==> src/rtl/mb_sched_pkg.sv <==
`default_nettype none
// ============================================================================
//  Module      : mb_sched_pkg
//  Description : Shared types and constants for the intra mode-decision
//                frame scheduler (state encoding, default widths/depths).
//  Revision    : 1.0 - initial release
// ============================================================================
package mb_sched_pkg;

    // Default MB coordinate / frame dimension width
    localparam int MB_COORD_W   = 10;
    // Default number of output-buffer slots (credit counter reset value)
    localparam int MB_OUT_DEPTH = 4;

    // One-hot scheduler state encoding
    localparam int                STATE_W   = 6;
    localparam logic [STATE_W-1:0] ST_IDLE   = 6'b000001;
    localparam logic [STATE_W-1:0] ST_LOAD   = 6'b000010;
    localparam logic [STATE_W-1:0] ST_LAUNCH = 6'b000100;
    localparam logic [STATE_W-1:0] ST_RUN    = 6'b001000;
    localparam logic [STATE_W-1:0] ST_COMMIT = 6'b010000;
    localparam logic [STATE_W-1:0] ST_DONE   = 6'b100000;

    typedef enum logic [STATE_W-1:0] {
        S_IDLE   = ST_IDLE,
        S_LOAD   = ST_LOAD,
        S_LAUNCH = ST_LAUNCH,
        S_RUN    = ST_RUN,
        S_COMMIT = ST_COMMIT,
        S_DONE   = ST_DONE
    } sched_state_t;

endpackage
`default_nettype wire

==> src/rtl/sched_credit_ctr.sv <==
`default_nettype none
// ============================================================================
//  Module      : sched_credit_ctr
//  Description : Saturating up/down counter of free output-buffer slots.
//                Resets full; a return coincident with a consume is a no-op;
//                a return while full saturates and flags overflow.
//  Revision    : 1.0 - initial release
// ============================================================================
module sched_credit_ctr
    import mb_sched_pkg::*;
#(
    parameter int DEPTH = MB_OUT_DEPTH
) (
    input  logic clk,
    input  logic rst_n,
    input  logic consume,
    input  logic ret,
    output logic credits_avail,
    output logic overflow
);

    localparam int                c_cnt_w = $clog2(DEPTH + 1);
    localparam logic [c_cnt_w-1:0] c_full  = c_cnt_w'(DEPTH);
    localparam logic [c_cnt_w-1:0] c_one   = c_cnt_w'(1);

    logic [c_cnt_w-1:0] r_count;
    logic               w_full;
    logic               w_empty;

    assign w_full        = (r_count == c_full);
    assign w_empty       = (r_count == '0);
    assign credits_avail = !w_empty;
    // A lone return against a full counter has nowhere to go
    assign overflow      = ret && !consume && w_full;

    // Count up on a lone return, down on a lone consume, hold otherwise
    always_ff @(posedge clk or negedge rst_n) begin
        if (!rst_n) begin
            r_count <= c_full;
        end else if (ret && !consume && !w_full) begin
            r_count <= r_count + c_one;
        end else if (consume && !ret && !w_empty) begin
            r_count <= r_count - c_one;
        end
    end

endmodule
`default_nettype wire

==> src/rtl/mb_mode_scheduler.sv <==
`default_nettype none
// ============================================================================
//  Module      : mb_mode_scheduler
//  Description : Frame-level sequencer for intra mode decision. Walks MBs in
//                raster order, launches the luma and UV pickers together,
//                waits for both completions and commits each MB, gated by
//                neighbour-context readiness and output-buffer credits.
//  Revision    : 1.0 - initial release
// ============================================================================
module mb_mode_scheduler
    import mb_sched_pkg::*;
#(
    parameter int OUT_DEPTH = MB_OUT_DEPTH,
    parameter int COORD_W   = MB_COORD_W
) (
    input  logic               clk,
    input  logic               rst_n,
    input  logic               frame_start,
    input  logic [COORD_W-1:0] mb_w,
    input  logic [COORD_W-1:0] mb_h,
    input  logic               ctx_ready,
    output logic               luma_start,
    input  logic               luma_done,
    output logic               uv_start,
    input  logic               uv_done,
    output logic [COORD_W-1:0] x_o,
    output logic [COORD_W-1:0] y_o,
    output logic               left_avail,
    output logic               top_avail,
    output logic               commit,
    input  logic               credit_ret,
    output logic               busy,
    output logic               frame_done,
    output logic               err
);

    localparam logic [COORD_W-1:0] c_coord_one = COORD_W'(1);

    sched_state_t       r_state;
    sched_state_t       w_state_nxt;

    logic [COORD_W-1:0] r_x;
    logic [COORD_W-1:0] r_y;
    logic [COORD_W-1:0] r_mb_w;
    logic [COORD_W-1:0] r_mb_h;
    logic [COORD_W-1:0] w_x_nxt;
    logic [COORD_W-1:0] w_y_nxt;
    logic [COORD_W-1:0] w_mb_w_nxt;
    logic [COORD_W-1:0] w_mb_h_nxt;

    logic r_luma_got;
    logic r_uv_got;
    logic w_luma_got_nxt;
    logic w_uv_got_nxt;
    logic r_busy;
    logic w_busy_nxt;
    logic r_err;
    logic w_err_nxt;

    logic r_luma_start;
    logic r_uv_start;
    logic r_commit;
    logic r_frame_done;
    logic r_left_avail;
    logic r_top_avail;

    logic w_consume;
    logic w_credits_avail;
    logic w_overflow;
    logic w_dims_ok;
    logic w_last_col;
    logic w_last_row;

    assign w_dims_ok  = (mb_w != '0) && (mb_h != '0);
    assign w_last_col = (r_x == (r_mb_w - c_coord_one));
    assign w_last_row = (r_y == (r_mb_h - c_coord_one));

    assign luma_start = r_luma_start;
    assign uv_start   = r_uv_start;
    assign commit     = r_commit;
    assign frame_done = r_frame_done;
    assign busy       = r_busy;
    assign err        = r_err;
    assign x_o        = r_x;
    assign y_o        = r_y;
    assign left_avail = r_left_avail;
    assign top_avail  = r_top_avail;

    sched_credit_ctr #(
        .DEPTH (OUT_DEPTH)
    ) u_credit (
        .clk           (clk),
        .rst_n         (rst_n),
        .consume       (w_consume),
        .ret           (credit_ret),
        .credits_avail (w_credits_avail),
        .overflow      (w_overflow)
    );

    // Next-state, coordinate walk and sticky error decode
    always_comb begin
        w_state_nxt    = r_state;
        w_x_nxt        = r_x;
        w_y_nxt        = r_y;
        w_mb_w_nxt     = r_mb_w;
        w_mb_h_nxt     = r_mb_h;
        w_luma_got_nxt = r_luma_got;
        w_uv_got_nxt   = r_uv_got;
        w_busy_nxt     = r_busy;
        w_err_nxt      = r_err;
        w_consume      = 1'b0;

        case (r_state)
            S_IDLE: begin
                if (frame_start) begin
                    if (w_dims_ok) begin
                        w_mb_w_nxt  = mb_w;
                        w_mb_h_nxt  = mb_h;
                        w_x_nxt     = '0;
                        w_y_nxt     = '0;
                        w_err_nxt   = 1'b0;
                        w_busy_nxt  = 1'b1;
                        w_state_nxt = S_LOAD;
                    end else begin
                        // Empty frame: report completion without launching
                        w_state_nxt = S_DONE;
                    end
                end
            end
            S_LOAD: begin
                if (ctx_ready && w_credits_avail) begin
                    w_state_nxt = S_LAUNCH;
                end
            end
            S_LAUNCH: begin
                w_luma_got_nxt = 1'b0;
                w_uv_got_nxt   = 1'b0;
                w_state_nxt    = S_RUN;
            end
            S_RUN: begin
                if (luma_done) begin
                    w_luma_got_nxt = 1'b1;
                end
                if (uv_done) begin
                    w_uv_got_nxt = 1'b1;
                end
                // Completions may arrive in either order or together
                if ((r_luma_got || luma_done) && (r_uv_got || uv_done)) begin
                    w_state_nxt = S_COMMIT;
                end
            end
            S_COMMIT: begin
                w_consume = 1'b1;
                if (w_last_col && w_last_row) begin
                    // Last MB keeps its coordinates visible after the frame
                    w_state_nxt = S_DONE;
                end else begin
                    w_state_nxt = S_LOAD;
                    if (w_last_col) begin
                        w_x_nxt = '0;
                        w_y_nxt = r_y + c_coord_one;
                    end else begin
                        w_x_nxt = r_x + c_coord_one;
                    end
                end
            end
            S_DONE: begin
                w_busy_nxt  = 1'b0;
                w_state_nxt = S_IDLE;
            end
            default: begin
                w_state_nxt = S_IDLE;
            end
        endcase

        // Protocol errors are sticky and take precedence over the clear
        if (r_state == S_RUN) begin
            if ((luma_done && r_luma_got) || (uv_done && r_uv_got)) begin
                w_err_nxt = 1'b1;
            end
        end else if (luma_done || uv_done) begin
            w_err_nxt = 1'b1;
        end
        if (w_overflow) begin
            w_err_nxt = 1'b1;
        end
    end

    // State, context and registered output pulses derived from next state
    always_ff @(posedge clk or negedge rst_n) begin
        if (!rst_n) begin
            r_state      <= S_IDLE;
            r_x          <= '0;
            r_y          <= '0;
            r_mb_w       <= '0;
            r_mb_h       <= '0;
            r_luma_got   <= 1'b0;
            r_uv_got     <= 1'b0;
            r_busy       <= 1'b0;
            r_err        <= 1'b0;
            r_luma_start <= 1'b0;
            r_uv_start   <= 1'b0;
            r_commit     <= 1'b0;
            r_frame_done <= 1'b0;
            r_left_avail <= 1'b0;
            r_top_avail  <= 1'b0;
        end else begin
            r_state      <= w_state_nxt;
            r_x          <= w_x_nxt;
            r_y          <= w_y_nxt;
            r_mb_w       <= w_mb_w_nxt;
            r_mb_h       <= w_mb_h_nxt;
            r_luma_got   <= w_luma_got_nxt;
            r_uv_got     <= w_uv_got_nxt;
            r_busy       <= w_busy_nxt;
            r_err        <= w_err_nxt;
            r_luma_start <= (w_state_nxt == S_LAUNCH);
            r_uv_start   <= (w_state_nxt == S_LAUNCH);
            r_commit     <= (w_state_nxt == S_COMMIT);
            r_frame_done <= (w_state_nxt == S_DONE);
            r_left_avail <= (w_x_nxt != '0);
            r_top_avail  <= (w_y_nxt != '0);
        end
    end

endmodule
`default_nettype wire
==> config.mk <==
export PLATFORM = ihp-sg13g2
export DESIGN_NAME = mb_mode_scheduler
export DESIGN_NICKNAME = d
export VERILOG_FILES = /design/src/rtl/mb_sched_pkg.sv /design/src/rtl/sched_credit_ctr.sv /design/src/rtl/mb_mode_scheduler.sv
export SDC_FILE = /design/constraint.sdc
export NUM_CORES = 1
export LEC_CHECK = 0
export ABC_AREA = 1
export BUFFER_PORTS_ARGS = -buffer_cell sg13g2_buf_1
export CORE_ASPECT_RATIO = 0.6
export CORE_MARGIN = 20
export CORE_UTILIZATION = 50
export CTS_BUF_LIST = sg13g2_buf_4 sg13g2_buf_8 sg13g2_buf_16
export CTS_CLUSTER_DIAMETER = 60
export CTS_CLUSTER_SIZE = 4
export DETAILED_ROUTE_END_ITERATION = 16
export PLACE_DENSITY = 0.79
export SLEW_MARGIN = 5
export SYNTH_ARGS = -nofsm -noshare
export SYNTH_HDL_FRONTEND = slang
export SYNTH_SLANG_ARGS = --single-unit
==> constraint.sdc <==
create_clock -name clk -period 1.95 [get_ports clk]
set_clock_uncertainty 0.1 [all_clocks]
set_input_delay 0.195 -clock clk [delete_from_list [all_inputs] [get_ports clk]]
set_output_delay 0.195 -clock clk [all_outputs]
set_load 0.1 [all_outputs]
==> PnR_summary.wiki, run 1 <==
{| class="wikitable"
! Metric !! Value
|-
| Status || finished, violations left
|-
| Failing checks || negative setup slack
|-
| Number of vias in the routed layout || ~3,400
|-
| Max-capacitance violation count || 0
|-
| Wire length per cell || 21.9 um
|-
| Post-layout min period || between 2 and 2.5 ns
|-
| Largest net degree at the start of global routing || 9
|-
| Design Area, Final || 0.00754 sq mm
|-
| Net switching power || 1.03 mW
|-
| Root buf cell || sg13g2_buf_8
|-
| DIE HEIGHT || 127 um
|-
| Total routing usage reported by global routing || 7.87%
|-
| Count of different cell masters after synthesis || 29
|-
| Maximum ir drop on the vdd rail || about 6.3 mV
|-
| Wl on Metal2 || 6.19 mm
|-
| Final Hold Viols || 0
|-
| Standby leakage power || 316 nW
|-
| Critical path buffer and inverter count || 1
|-
| Nets || 636
|-
| Metal4 routed wirelength || roughly 310 um
|-
| Achievable Freq || 0.476 GHz
|-
| Delay-heaviest family, CP || simple AND/OR/NAND/NOR gates
|-
| Endpoint arrival time on the critical path || 2.06 ns
|-
| Synth top area share || roughly 43%
|-
| Sequential cell area fraction in the yosys report || 42.7%
|-
| HPWL reported at the end of detailed placement || 10.9 mm
|-
| Clock network power share || 17.2%
|-
| Initial cell density of the core || between 50% and 60%
|-
| Max-fanout violation count || 0
|-
| Unrepaired setup endpoints after global routing || true
|-
| Total Routed Length || 13.4 mm
|-
| Wire length of the first global-routing pass || 21.0 mm
|-
| Total placed instance area || 0.00713 sq mm
|-
| Setup slack of the critical path after layout || -0.152 ns
|-
| Min-delay worst type || input port to flip-flop
|-
| Most frequently used cell type in the post-synthesis netlist || sg13g2_nand2_1
|-
| DIE AREA || about 0.023 sq mm
|-
| Leading register cell type out of synthesis || sg13g2_dfrbpq_1
|-
| Most common library cells after synthesis || 102 x sg13g2_nand2_1, 79 x sg13g2_inv_1, 55 x sg13g2_dfrbpq_1, 48 x sg13g2_nor2_1, 32 x sg13g2_nand3_1
|-
| Synthesized area per cell || 13.1 sq um
|-
| TritonCTS clock tree || done
|-
| Area growth from synthesis to final layout || 19.6%
|-
| Critical path startpoint category || flip-flop
|-
| Synth Instances || 483
|-
| Ys Warns || 1
|-
| Maximum level of the CTS H-tree || 3
|-
| Most area-hungry cell type in the Yosys netlist || sg13g2_dfrbpq_1
|-
| Clock insertion delay at the later pin of the skew report || between 0.15 and 0.2 ns
|-
| CTS buffer count || 9
|-
| Actual slew at the worst max-slew pin || 0.431 ns
|-
| Switch share || 27.9%
|-
| Violation count after the first detailed-routing iteration || 129
|-
| Number of clock sinks || 55
|-
| Total global routing overflow || 0
|-
| Internal Power || 2.67 mW
|-
| Share of power burned in registers || 53.9%
|-
| Mapped cell area || approximately 0.0063 sq mm
|-
| Vias in the first global route || about 3,400
|-
| Metal3 WL || 6.90 mm
|-
| Post-route DRC violation count || 0
|-
| Longest Clk Path Bufs || 2
|-
| Count of buffers inserted at the top-level ports || 54
|-
| Pre-Repair DR Iteration Count || 4
|-
| Area contributors post-synth || sg13g2_dfrbpq_1 43%, sg13g2_nand2_1 12%, sg13g2_inv_1 6.8%
|-
| Share of the clock period used by the worst path || 108%
|-
| Initial antenna violation count || 0
|-
| WS Path Type || flip-flop to flip-flop
|-
| Taps Inserted || 0
|-
| Number of nets in the synthesized netlist || 510
|-
| Core Box Area || 0.0120 sq mm
|-
| Via density || 5.56
|-
| Count of antenna diodes in the layout || 0
|-
| Worst endpoint required time || 1.91 ns
|-
| Chip Width || 185 um
|-
| Number of buffers inserted for hold repair after clock tree synthesis || 0
|-
| Max stage delay cell, worst path || sg13g2_dfrbpq_2
|-
| Slew headroom || 82.8%
|-
| Chain of cells forming the critical path || nor2_2, nand3_1, nor2_2, nand2_2, nor2_2, nand2_2, nor2_1, nand2b_2, o21ai_1, nor2_2, nand2_2, nor4_2, nand2_2, nor3_2, buf_1, a21oi_2, nor2_1, nand2_1, nor2_1, nand2_1
|-
| Cell row count || 22
|-
| Fraction of final layout cells with drive strength greater than 1 || about 16%
|-
| Critical path capture point type || flip-flop
|-
| Worst Hold Slack || 0.101 ns
|-
| Final setup violation count || 8
|-
| Gp weighted congestion || 0.558
|-
| I/O Pins || 55
|-
| Maximum fanout along the worst path || 4
|-
| Number of nets with antenna violations after detailed routing || 0
|-
| Synth Register Bits || 55
|-
| Largest incremental delay on the critical path || 0.19 ns
|-
| Register clock-pin slew on the reported worst setup and hold paths || 0.03 ns
|-
| Relative contribution of combinational cells to total power || between 20% and 30%
|-
| Total power per unit cell area || 491 mW/mm^2
|-
| Max Slew Vio Count || 0
|}
-- power by group through the flow --
stage          combinational [mW]  clock (mW)  sequential (mW)
2_1_floorplan               0.704           0             2.01
3_3_place_gp                0.986           0             2.00
3_5_place_dp                 1.03           0             2.00
4_1_cts                      1.05       0.649             1.99
5_1_grt                      1.20       0.686             2.02
6_report                     1.07       0.637             2.00
-- cell usage in the layout (no fill, tap or decap), drive strengths merged --
cell type and instances:
buf 136, nand2 117, inv 86, nor2 58, dfrbpq 55, nand3 32
a21oi 25, o21ai 23, xnor2 22, nor2b 14, nand4 9, nor4 9
nor3 8, nand2b 6, mux2 4, a22oi 2, nand3b 2, and2 2
xor2 1, a21o 1, and3 1
-- area by class of cell --
type,count,area (sq um)
Clock buffer,9,212
Clock inverter,6,32.7
Timing Repair Buffer,127,949
Fill cell,644,4470
Sequential cell,55,2710
Inverter,80,443
Multi-Input combinational cell,336,3200
-- per-stage QoR --
step / total power, mW / TNS [ns] / instances / util [%] / setup slack [ns]
after floorplan: 2.72 / -0.121 / 483 / - / -0.108
after global placement: 2.98 / -0.0826 / 593 / 59.3 / -0.0414
after detailed placement: 3.04 / -0.339 / 593 / 59.3 / -0.118
after CTS: 3.69 / -0.313 / 615 / 62.3 / -0.102
after global routing: 3.90 / -2.87 / 613 / 62.8 / -0.331
final: 3.71 / -0.527 / 613 / 62.8 / -0.152
-- final timing paths --
check	start	to	slack, ns	depth (start not counted)
worst max-delay path	r_mb_w[0]	top_avail	-0.15	20
worst min-delay path	mb_h[8]	r_mb_h[8]	0.10	3
worst max register to register	r_mb_w[0]	top_avail	-0.15	20
worst min register to register	r_mb_h[8]	r_mb_h[8]	0.20	2
max in group asynchronous	rst_n	y_o[5]	1.04	3
min in group asynchronous	rst_n	r_luma_got	0.20	1
-- metal layers --
layer	track usage (%)	vias to the layer above	part of all wire, %
Metal1	-	1813	-
Metal2	17.0	1519	46
Metal3	14.6	72	51
Metal4	0.0785	2	2.3
Metal5	0	-	0.12
-- tightest hold or removal path, delay by kind of cell --
kind | cells | cell delay, ns
buf+inv | 2 | 0.09
compound gates | 1 | 0.06
-- cells by family (layout without fill, tap and decap cells) --
kind of cell / count (synthesis) / after routing / synth area share (%)
and+or+nand+nor: 258 / 258 / 35.0
buffers and inverters: 92 / 222 / 8.31
DFF: 55 / 55 / 42.7
AOI/OAI and AO/OA: 51 / 51 / 7.54
xor gates and xnor gates: 23 / 23 / 5.29
muxes: 4 / 4 / 1.15
-- timing repair --
| item | 4_1_cts | 5_1_grt |
|---|---|---|
| setup buffers | 7 | 3 |
| resized for setup | 18 | 23 |
| endpoints found under the setup margin | 7 | 18 |
| pin swaps | 11 | 5 |
-- flip-flops by register name, summed over array words and instances, names as in the netlist, 3 cells and up --
name,flops
x_o,10
y_o,10
u_credit.r_count,3
r_mb_w,10
r_state,4
r_mb_h,10
Note: power is estimated with default switching activity, not from simulation.
==> run 2, diff against run 1 <==
--- a/config.mk
+++ b/config.mk
@@ -5,7 +5,6 @@
 export SDC_FILE = /design/constraint.sdc
 export NUM_CORES = 1
 export LEC_CHECK = 0
-export ABC_AREA = 1
 export BUFFER_PORTS_ARGS = -buffer_cell sg13g2_buf_1
 export CORE_ASPECT_RATIO = 0.6
 export CORE_MARGIN = 20
==> run 2 against run 1 <==
  * The flow still finishes with violations (negative setup slack)
  * Register-to-register slack improved by 0.06 ns
  * Die area increased by 1.4%
  * Total power increased by 8.9%
  * Critical path type unchanged
  * Maximum frequency increased by 2.8%
  * Count of clock-buffer cells in the layout unchanged
  * Critical endpoint is now left_avail
  * Global-route usage increased by 0.19 points
  * Core utilization decreased by 1.3 points
==> PnR_summary.wiki, run 2 <==
{| class="wikitable"
! Metric !! Value
|-
| Status || finished, violations left
|-
| Failing checks || negative setup slack
|-
| Commonest non-fill, non-tap cells in the layout || 111 x sg13g2_buf_1, 37 x sg13g2_inv_1, 33 x sg13g2_mux2_1, 32 x sg13g2_dfrbpq_1, 29 x sg13g2_o21ai_1
|-
| Final Hold Viols || 0 (unchanged)
|-
| Ys Warns || 1 (unchanged)
|-
| Wire length per cell || 27.0 um (+23%)
|-
| Actual slew at the worst max-slew pin || 0.436 ns (+0.00560 ns)
|-
| Achievable Freq || 0.489 GHz (+2.8%)
|-
| Share of the clock period used by the worst path || 105% (-2.9 points)
|-
| WS Path Type || flip-flop to flip-flop
|-
| Synth Register Bits || 55 (unchanged)
|-
| Taps Inserted || 0 (unchanged)
|-
| Min-delay worst type || input port to flip-flop
|-
| Count of antenna diodes in the layout || 0 (unchanged)
|-
| Synthesized area per cell || 15.4 sq um (+18%)
|-
| Post-layout min period || 2.04 ns (-0.0574 ns)
|-
| Metal4 routed wirelength || 564 um (+82%)
|-
| Sequential cell area fraction in the yosys report || 42.0% (-0.77 points)
|-
| Worst Setup EP || left_avail
|-
| Multiplexer area fraction after synthesis || 9.32% (+8.2 points)
|-
| Metal3 WL || 6.90 mm (about the same)
|-
| Total routing usage reported by global routing || 8.06% (+0.19 points)
|-
| Initial antenna violation count || 0 (unchanged)
|-
| Fraction of final layout cells with drive strength greater than 1 || 13.2% (-2.4 points)
|-
| Final setup violation count || 4 (-4)
|-
| Design Area, Final || 0.00747 sq mm (-1.0%)
|-
| Total power per unit cell area || 540 mW/mm^2 (+10%)
|-
| Number of clock sinks || 55 (unchanged)
|-
| Setup slack of the critical path after layout || -0.0942 ns (+0.0574 ns)
|-
| Chip Width || 186 um (+0.72%)
|-
| Via density || 6.56 (+18%)
|-
| Max-fanout violation count || 0 (unchanged)
|-
| Flop2flop setup slack || -0.09 ns (+0.06 ns)
|-
| Critical path capture point type || flip-flop
|-
| Top Usage Layer GRT || Metal2
|-
| I/O Pins || 55 (unchanged)
|-
| Nets || 544 (-14%)
|-
| Slew headroom || 82.6% (-0.22 points)
|-
| Final sum of negative setup slack || -0.227 ns (+0.300 ns)
|-
| Worst Hold Slack || 0.111 ns (+0.00919 ns)
|-
| Mapped cell area || 0.00642 sq mm (+1.8%)
|-
| Number of nets in the synthesized netlist || 443 (-13%)
|-
| Count of buffers inserted at the top-level ports || 54 (unchanged)
|-
| DIE HEIGHT || 128 um (+0.63%)
|-
| Violation count after the first detailed-routing iteration || 282 (+120%)
|-
| Metal4 track demand over resource || 0% (-0.078 points)
|-
| Leading register cell type out of synthesis || sg13g2_dfrbpq_1
|-
| Most common library cells after synthesis || 55 x sg13g2_dfrbpq_1, 33 x sg13g2_mux2_1, 32 x sg13g2_inv_1, 29 x sg13g2_o21ai_1, 28 x sg13g2_buf_1
|-
| Number of vias in the routed layout || 3,416 (+0.29%)
|-
| Area growth from synthesis to final layout || 16.2%
|-
| Unrepaired setup endpoints after global routing || true
|-
| Maximum level of the CTS H-tree || 3 (unchanged)
|-
| Maximum fanout along the worst path || 6 (+2)
|-
| Endpoint of the worst register-to-register path || left_avail
|-
| Beginning of the worst register-to-register path || r_mb_h[2]
|-
| Register clock-pin slew on the reported worst setup and hold paths || 0.03 ns (about the same)
|-
| Worst endpoint required time || 1.91 ns (about the same)
|-
| Root buf cell || sg13g2_buf_8
|-
| Wire length of the first global-routing pass || 21.8 mm (+4.0%)
|-
| Most frequently used cell type in the post-synthesis netlist || sg13g2_dfrbpq_1
|-
| CTS buffer count || 9 (unchanged)
|-
| Total global routing overflow || 0 (unchanged)
|-
| Xor/xnor share of the synthesized area || 2.49% (-2.8 points)
|-
| Max-capacitance violation count || 0 (unchanged)
|-
| Wl on Metal2 || 6.57 mm (+6.2%)
|-
| Metal2 Usage GRT || 18.2% (+1.2 points)
|-
| TritonCTS clock tree || done
|-
| Synth Instances || 416 (-14%)
|-
| Largest net degree at the start of global routing || 9 (unchanged)
|-
| Vias in the first global route || 3,382 (-1.9%)
|-
| Number of nets with antenna violations after detailed routing || 0 (unchanged)
|-
| DIE AREA || 0.0238 sq mm (+1.4%)
|-
| Longest Clk Path Bufs || 2 (unchanged)
|-
| Area contributors post-synth || sg13g2_dfrbpq_1 42%, sg13g2_mux2_1 9.3%, sg13g2_o21ai_1 4.1%
|-
| Pre-Repair DR Iteration Count || 4 (unchanged)
|-
| Metal3 usage || 14.4% (-0.21 points)
|-
| Initial cell density of the core || 52.9% (+0.44 points)
|-
| Main combinational cell family by area after synthesis || simple AND/OR/NAND/NOR gates
|-
| Worst Reg-to-Reg Cells || 9 (-55%)
|-
| Cell row count || 22 (unchanged)
|-
| Maximum ir drop on the vdd rail || 6.10 mV (-3.0%)
|-
| Endpoint arrival time on the critical path || 2.01 ns (-0.05 ns)
|-
| Count of different cell masters after synthesis || 33 (+14%)
|-
| Most area-hungry cell type in the Yosys netlist || sg13g2_dfrbpq_1
|-
| Leading cell type in the layout, fill and taps excluded || sg13g2_buf_1
|-
| Total Routed Length || 14.1 mm (+4.8%)
|-
| Gp weighted congestion || 0.520 (-6.9%)
|-
| Critical path startpoint category || flip-flop
|-
| Total placed instance area || 0.00693 sq mm (-2.7%)
|-
| Max Slew Vio Count || 0 (unchanged)
|-
| Fraction of the mapped netlist area in simple logic gates || 27.7% (-7.3 points)
|-
| Synth top area share || 42.0% (-0.77 points)
|-
| Post-route DRC violation count || 0 (unchanged)
|-
| Final core utilization || 61.5% (-1.3 points)
|-
| Clock insertion delay at the later pin of the skew report || 0.18 ns (about the same)
|-
| Compound-cell area share of the yosys netlist || 10.8% (+3.3 points)
|-
| HPWL reported at the end of detailed placement || 11.0 mm (+1.1%)
|-
| Standby leakage power || 329 nW (+3.9%)
|-
| Critical path origin || r_mb_h[2]
|-
| Number of buffers inserted for hold repair after clock tree synthesis || 0 (unchanged)
|-
| Core Box Area || 0.0121 sq mm (+1.0%)
|}
run 2: changes by cell type in the layout (fill, tap and decap cells not counted), moves of 12 or more:
cell,delta
sg13g2_nor2_2,-12
sg13g2_nor2_1,-22
sg13g2_xnor2_1,-18
sg13g2_nand2_1,-67
sg13g2_nand3_1,-15
sg13g2_and2_1,+13
sg13g2_mux2_1,+29
sg13g2_inv_1,-45
sg13g2_dfrbpq_1,-15
sg13g2_dfrbpq_2,+15
sg13g2_nand2_2,-27
run 2: timing repair:
action / CTS / global route
resized for setup: 4 / 25
pin swaps: 8 / 19
endpoints found under the hold margin: 0 / 0
setup buffers: 6 / 15
setup endpoints to repair: 4 / 16
run 2: final cells by class:
cell class | instances | area [sq um]
Clock buffer | 9 | 212
Clock inverter | 6 | 32.7
Fill cell | 645 | 4670
Inverter | 32 | 176
Multi-Input combinational cell | 293 | 3330
Sequential cell | 55 | 2740
Timing Repair Buffer | 126 | 982
run 2: cell families (layout without fill, tap and decap cells):
logic type	count (synthesis)	count (layout)
flip-flops	55	55
XOR/XNOR	11	11
buffers and inverters	68	173
AO/OA/AOI/OAI	68	68
multiplexers	33	33
AND/OR/NAND/NOR	181	181
run 2: how the worst min path moves through the flow:
| stage | start | to | slack, ns | depth (start not counted) |
|---|---|---|---|---|
| 2_1_floorplan | r_luma_got | r_luma_got | 0.17 | 2 |
| 3_3_place_gp | r_uv_got | r_uv_got | 0.19 | 2 |
| 3_5_place_dp | r_luma_got | r_luma_got | 0.20 | 2 |
| 4_1_cts | ctx_ready | uv_start | 0.1 | 3 |
| 5_1_grt | ctx_ready | uv_start | 0.10 | 3 |
| 6_report | ctx_ready | uv_start | 0.11 | 3 |
run 2: metal layers:
metal / share of wire [%] / up-vias
Metal2: 47 / 1558
Metal3: 49 / 137
Metal1: - / 1719
Metal4: 4.0 / 2
Metal5: 0.13 / -
run 2: critical path, stage by stage (launching register included):
cell	delay, ns
sg13g2_dfrbpq_1	0.18
sg13g2_nor4_2	0.25
sg13g2_nand2b_2	0.10
sg13g2_a221oi_1	0.25
sg13g2_nor4_2	0.10
sg13g2_a221oi_1	0.25
sg13g2_nor2_2	0.14
sg13g2_a221oi_1	0.21
sg13g2_nand3b_1	0.14
sg13g2_or4_1	0.20
run 2: power by group:
part / internal, mW / switching [mW]
registers: 1.94 / 0.205
logic: 0.582 / 0.674
clock network: 0.349 / 0.280
run 2: through the flow:
step	power [mW]	cells	worst slack, ns
CTS	3.96	506	-0.0242
global route	4.21	521	-0.178
detailed placement	3.31	485	-0.0650
floorplan	3.06	416	-0.0150
finish	4.03	521	-0.0942
global placement	3.25	485	0.0132
==> run 3, diff against run 2 <==
--- a/config.mk
+++ b/config.mk
@@ -6,14 +6,16 @@
 export NUM_CORES = 1
 export LEC_CHECK = 0
 export BUFFER_PORTS_ARGS = -buffer_cell sg13g2_buf_1
+export CELL_PAD_IN_SITES_DETAIL_PLACEMENT = 2
+export CELL_PAD_IN_SITES_GLOBAL_PLACEMENT = 2
 export CORE_ASPECT_RATIO = 0.6
 export CORE_MARGIN = 20
-export CORE_UTILIZATION = 50
+export CORE_UTILIZATION = 34
 export CTS_BUF_LIST = sg13g2_buf_4 sg13g2_buf_8 sg13g2_buf_16
 export CTS_CLUSTER_DIAMETER = 60
 export CTS_CLUSTER_SIZE = 4
 export DETAILED_ROUTE_END_ITERATION = 16
-export PLACE_DENSITY = 0.79
+export PLACE_DENSITY = 0.82
 export SLEW_MARGIN = 5
 export SYNTH_ARGS = -nofsm -noshare
 export SYNTH_HDL_FRONTEND = slang
==> run 3 against run 2 <==
  * The run still ends with negative setup slack unresolved
  * Core utilization down 18 points
  * Critical endpoint unchanged
  * Total power up 6.6%
  * Final cell count up 6.9%
  * Sequential share of layout area down 2.1 points
  * Hold slack better by 0.0028 ns
==> PnR_summary.wiki, run 3 (synthesis results as in run 2) <==
{| class="wikitable"
! Metric !! Value
|-
| Overall power of the completed layout || 4.30 mW (+6.6%)
|-
| Min-delay worst type || input port to flip-flop
|-
| Core Box Area || 0.0181 sq mm (+49%)
|-
| Initial cell density of the core || 35.5% (-17 points)
|-
| Post-route DRC violation count || 0 (unchanged)
|-
| Wire length of the first global-routing pass || 27.5 mm (+26%)
|-
| Achievable Freq || 0.486 GHz (-0.62%)
|-
| Endpoint arrival time on the critical path || 2.03 ns (+0.02 ns)
|-
| Unrepaired setup endpoints after global routing || true
|-
| Via density || 6.56 (about the same)
|-
| Nets || 579 (+6.4%)
|-
| Max-fanout violation count || 0 (unchanged)
|-
| Longest Clk Path Bufs || 2 (unchanged)
|-
| Initial antenna violation count || 0 (unchanged)
|-
| Area growth from synthesis to final layout || 23.5%
|-
| Final Hold Viols || 0 (unchanged)
|-
| Root buf cell || sg13g2_buf_8
|-
| Metal3 WL || 8.82 mm (+28%)
|-
| Largest net degree at the start of global routing || 9 (unchanged)
|-
| Vias in the first global route || 3,876 (+15%)
|-
| Number of clock sinks || 55 (unchanged)
|-
| Standby leakage power || 664 nW (+100%)
|-
| Violation count after the first detailed-routing iteration || 176 (-38%)
|-
| Count of antenna diodes in the layout || 0 (unchanged)
|-
| Total global routing overflow || 0 (unchanged)
|-
| Register clock-pin slew on the reported worst setup and hold paths || 0.04 ns (about the same)
|-
| Max-capacitance violation count || 0 (unchanged)
|-
| Chip Width || 217 um (+17%)
|-
| Maximum level of the CTS H-tree || 3 (unchanged)
|-
| Cell row count || 27 (+23%)
|-
| Worst Hold Slack || 0.113 ns (+0.00277 ns)
|-
| Count of buffers inserted at the top-level ports || 54 (unchanged)
|-
| Maximum fanout along the worst path || 5 (-1)
|-
| Clock insertion delay at the later pin of the skew report || 0.19 ns (about the same)
|-
| Total Routed Length || 19.1 mm (+36%)
|-
| Taps Inserted || 0 (unchanged)
|-
| Wire length per cell || 34.2 um (+27%)
|-
| Max Slew Vio Count || 0 (unchanged)
|-
| Share of the clock period used by the worst path || 105% (+0.66 points)
|-
| Commonest non-fill, non-tap cells in the layout || 134 x sg13g2_buf_1, 38 x sg13g2_inv_1, 33 x sg13g2_mux2_1, 29 x sg13g2_o21ai_1, 28 x sg13g2_dfrbpq_1
|-
| Final setup violation count || 3 (-1)
|-
| Status || finished, violations left
|-
| Worst endpoint required time || 1.92 ns (about the same)
|-
| Fraction of final layout cells with drive strength greater than 1 || 18.3% (+5.1 points)
|-
| WS Path Type || flip-flop to flip-flop
|-
| DIE AREA || 0.0318 sq mm (+34%)
|-
| Critical path capture point type || flip-flop
|-
| Number of nets with antenna violations after detailed routing || 0 (unchanged)
|-
| CTS buffer count || 9 (unchanged)
|-
| Total routing usage reported by global routing || 7.56% (-0.50 points)
|-
| Critical path origin || r_mb_h[2]
|-
| Wl on Metal2 || 9.93 mm (+51%)
|-
| TritonCTS clock tree || done
|-
| DIE HEIGHT || 146 um (+15%)
|-
| Number of vias in the routed layout || 3,654 (+7.0%)
|-
| HPWL reported at the end of detailed placement || 13.9 mm (+26%)
|-
| Pre-Repair DR Iteration Count || 4 (unchanged)
|-
| Leading cell type in the layout, fill and taps excluded || sg13g2_buf_1
|-
| Flop2flop setup slack || -0.11 ns (about the same)
|-
| Metal4 routed wirelength || 331 um (-41%)
|-
| Setup slack of the critical path after layout || -0.107 ns (-0.0128 ns)
|-
| I/O Pins || 55 (unchanged)
|-
| Hold wc startpoint || mb_h[7]
|-
| Beginning of the worst register-to-register path || r_mb_h[2]
|-
| Slew headroom || 82.5% (about the same)
|-
| Number of buffers inserted for hold repair after clock tree synthesis || 0 (unchanged)
|-
| Failing checks || negative setup slack
|-
| Post-layout min period || 2.06 ns (+0.0128 ns)
|-
| Critical path startpoint category || flip-flop
|-
| Maximum ir drop on the vdd rail || 4.25 mV (-30%)
|-
| Total power per unit cell area || 542 mW/mm^2 (+0.31%)
|-
| Gp weighted congestion || 0.498 (-4.1%)
|-
| Actual slew at the worst max-slew pin || 0.438 ns (+0.00163 ns)
|}
run 3: layer usage:
metal	GRT usage (%)	part of all wire, %	up-vias
Metal5	0	0	-
Metal4	0.0839	1.7	0
Metal3	13.2	46	58
Metal2	17.4	52	1807
Metal1	-	-	1789
run 3: worst max-delay path, stage by stage (launching register included):
cell and delay, ns:
sg13g2_dfrbpq_2 0.20, sg13g2_nor4_2 0.14, sg13g2_buf_2 0.14, sg13g2_nand2b_2 0.08, sg13g2_a221oi_1 0.16, sg13g2_buf_2 0.12
sg13g2_nor4_2 0.04, sg13g2_a221oi_1 0.15, sg13g2_buf_2 0.12, sg13g2_nor2_2 0.07, sg13g2_buf_1 0.09, sg13g2_a221oi_1 0.23
sg13g2_o21ai_1 0.13, sg13g2_or4_1 0.17
run 3: stage by stage:
step	setup slack (ns)	TNS, ns	util [%]	instances	area [sq um]
floorplan	-0.0150	-0.0150	-	416	6490
global placement	-0.0537	-0.0537	39.4	507	7110
detailed placement	-0.113	-0.336	39.4	507	7110
CTS	-0.0413	-0.0794	41.7	538	7530
global route	-0.223	-1.63	43.9	557	7930
finish	-0.107	-0.242	43.9	557	7930
run 3: what timing repair did:
action                     CTS  global route
resized for setup           12            46
setup endpoints to repair   10            23
setup buffers               15            22
pin swaps                   15            34
run 3: worst paths after layout:
kind | endpoint | depth (start not counted)
min in group asynchronous | left_avail | 1
min | r_mb_h[7] | 2
min reg2reg | r_uv_got | 2
max in group asynchronous | r_mb_h[5] | 3
max | left_avail | 13
max reg2reg | left_avail | 13
run 3: cell type report:
class	count	area [sq um]
Timing Repair Buffer	161	1310
Multi-Input combinational cell	293	3450
Fill cell	1199	10100
Inverter	32	180
Clock inverter	7	38.1
Sequential cell	55	2740
Clock buffer	9	212
run 3: where the power goes:
group	switching, mW	internal, mW
logic	0.808	0.663
clock network	0.307	0.351
registers	0.219	1.95
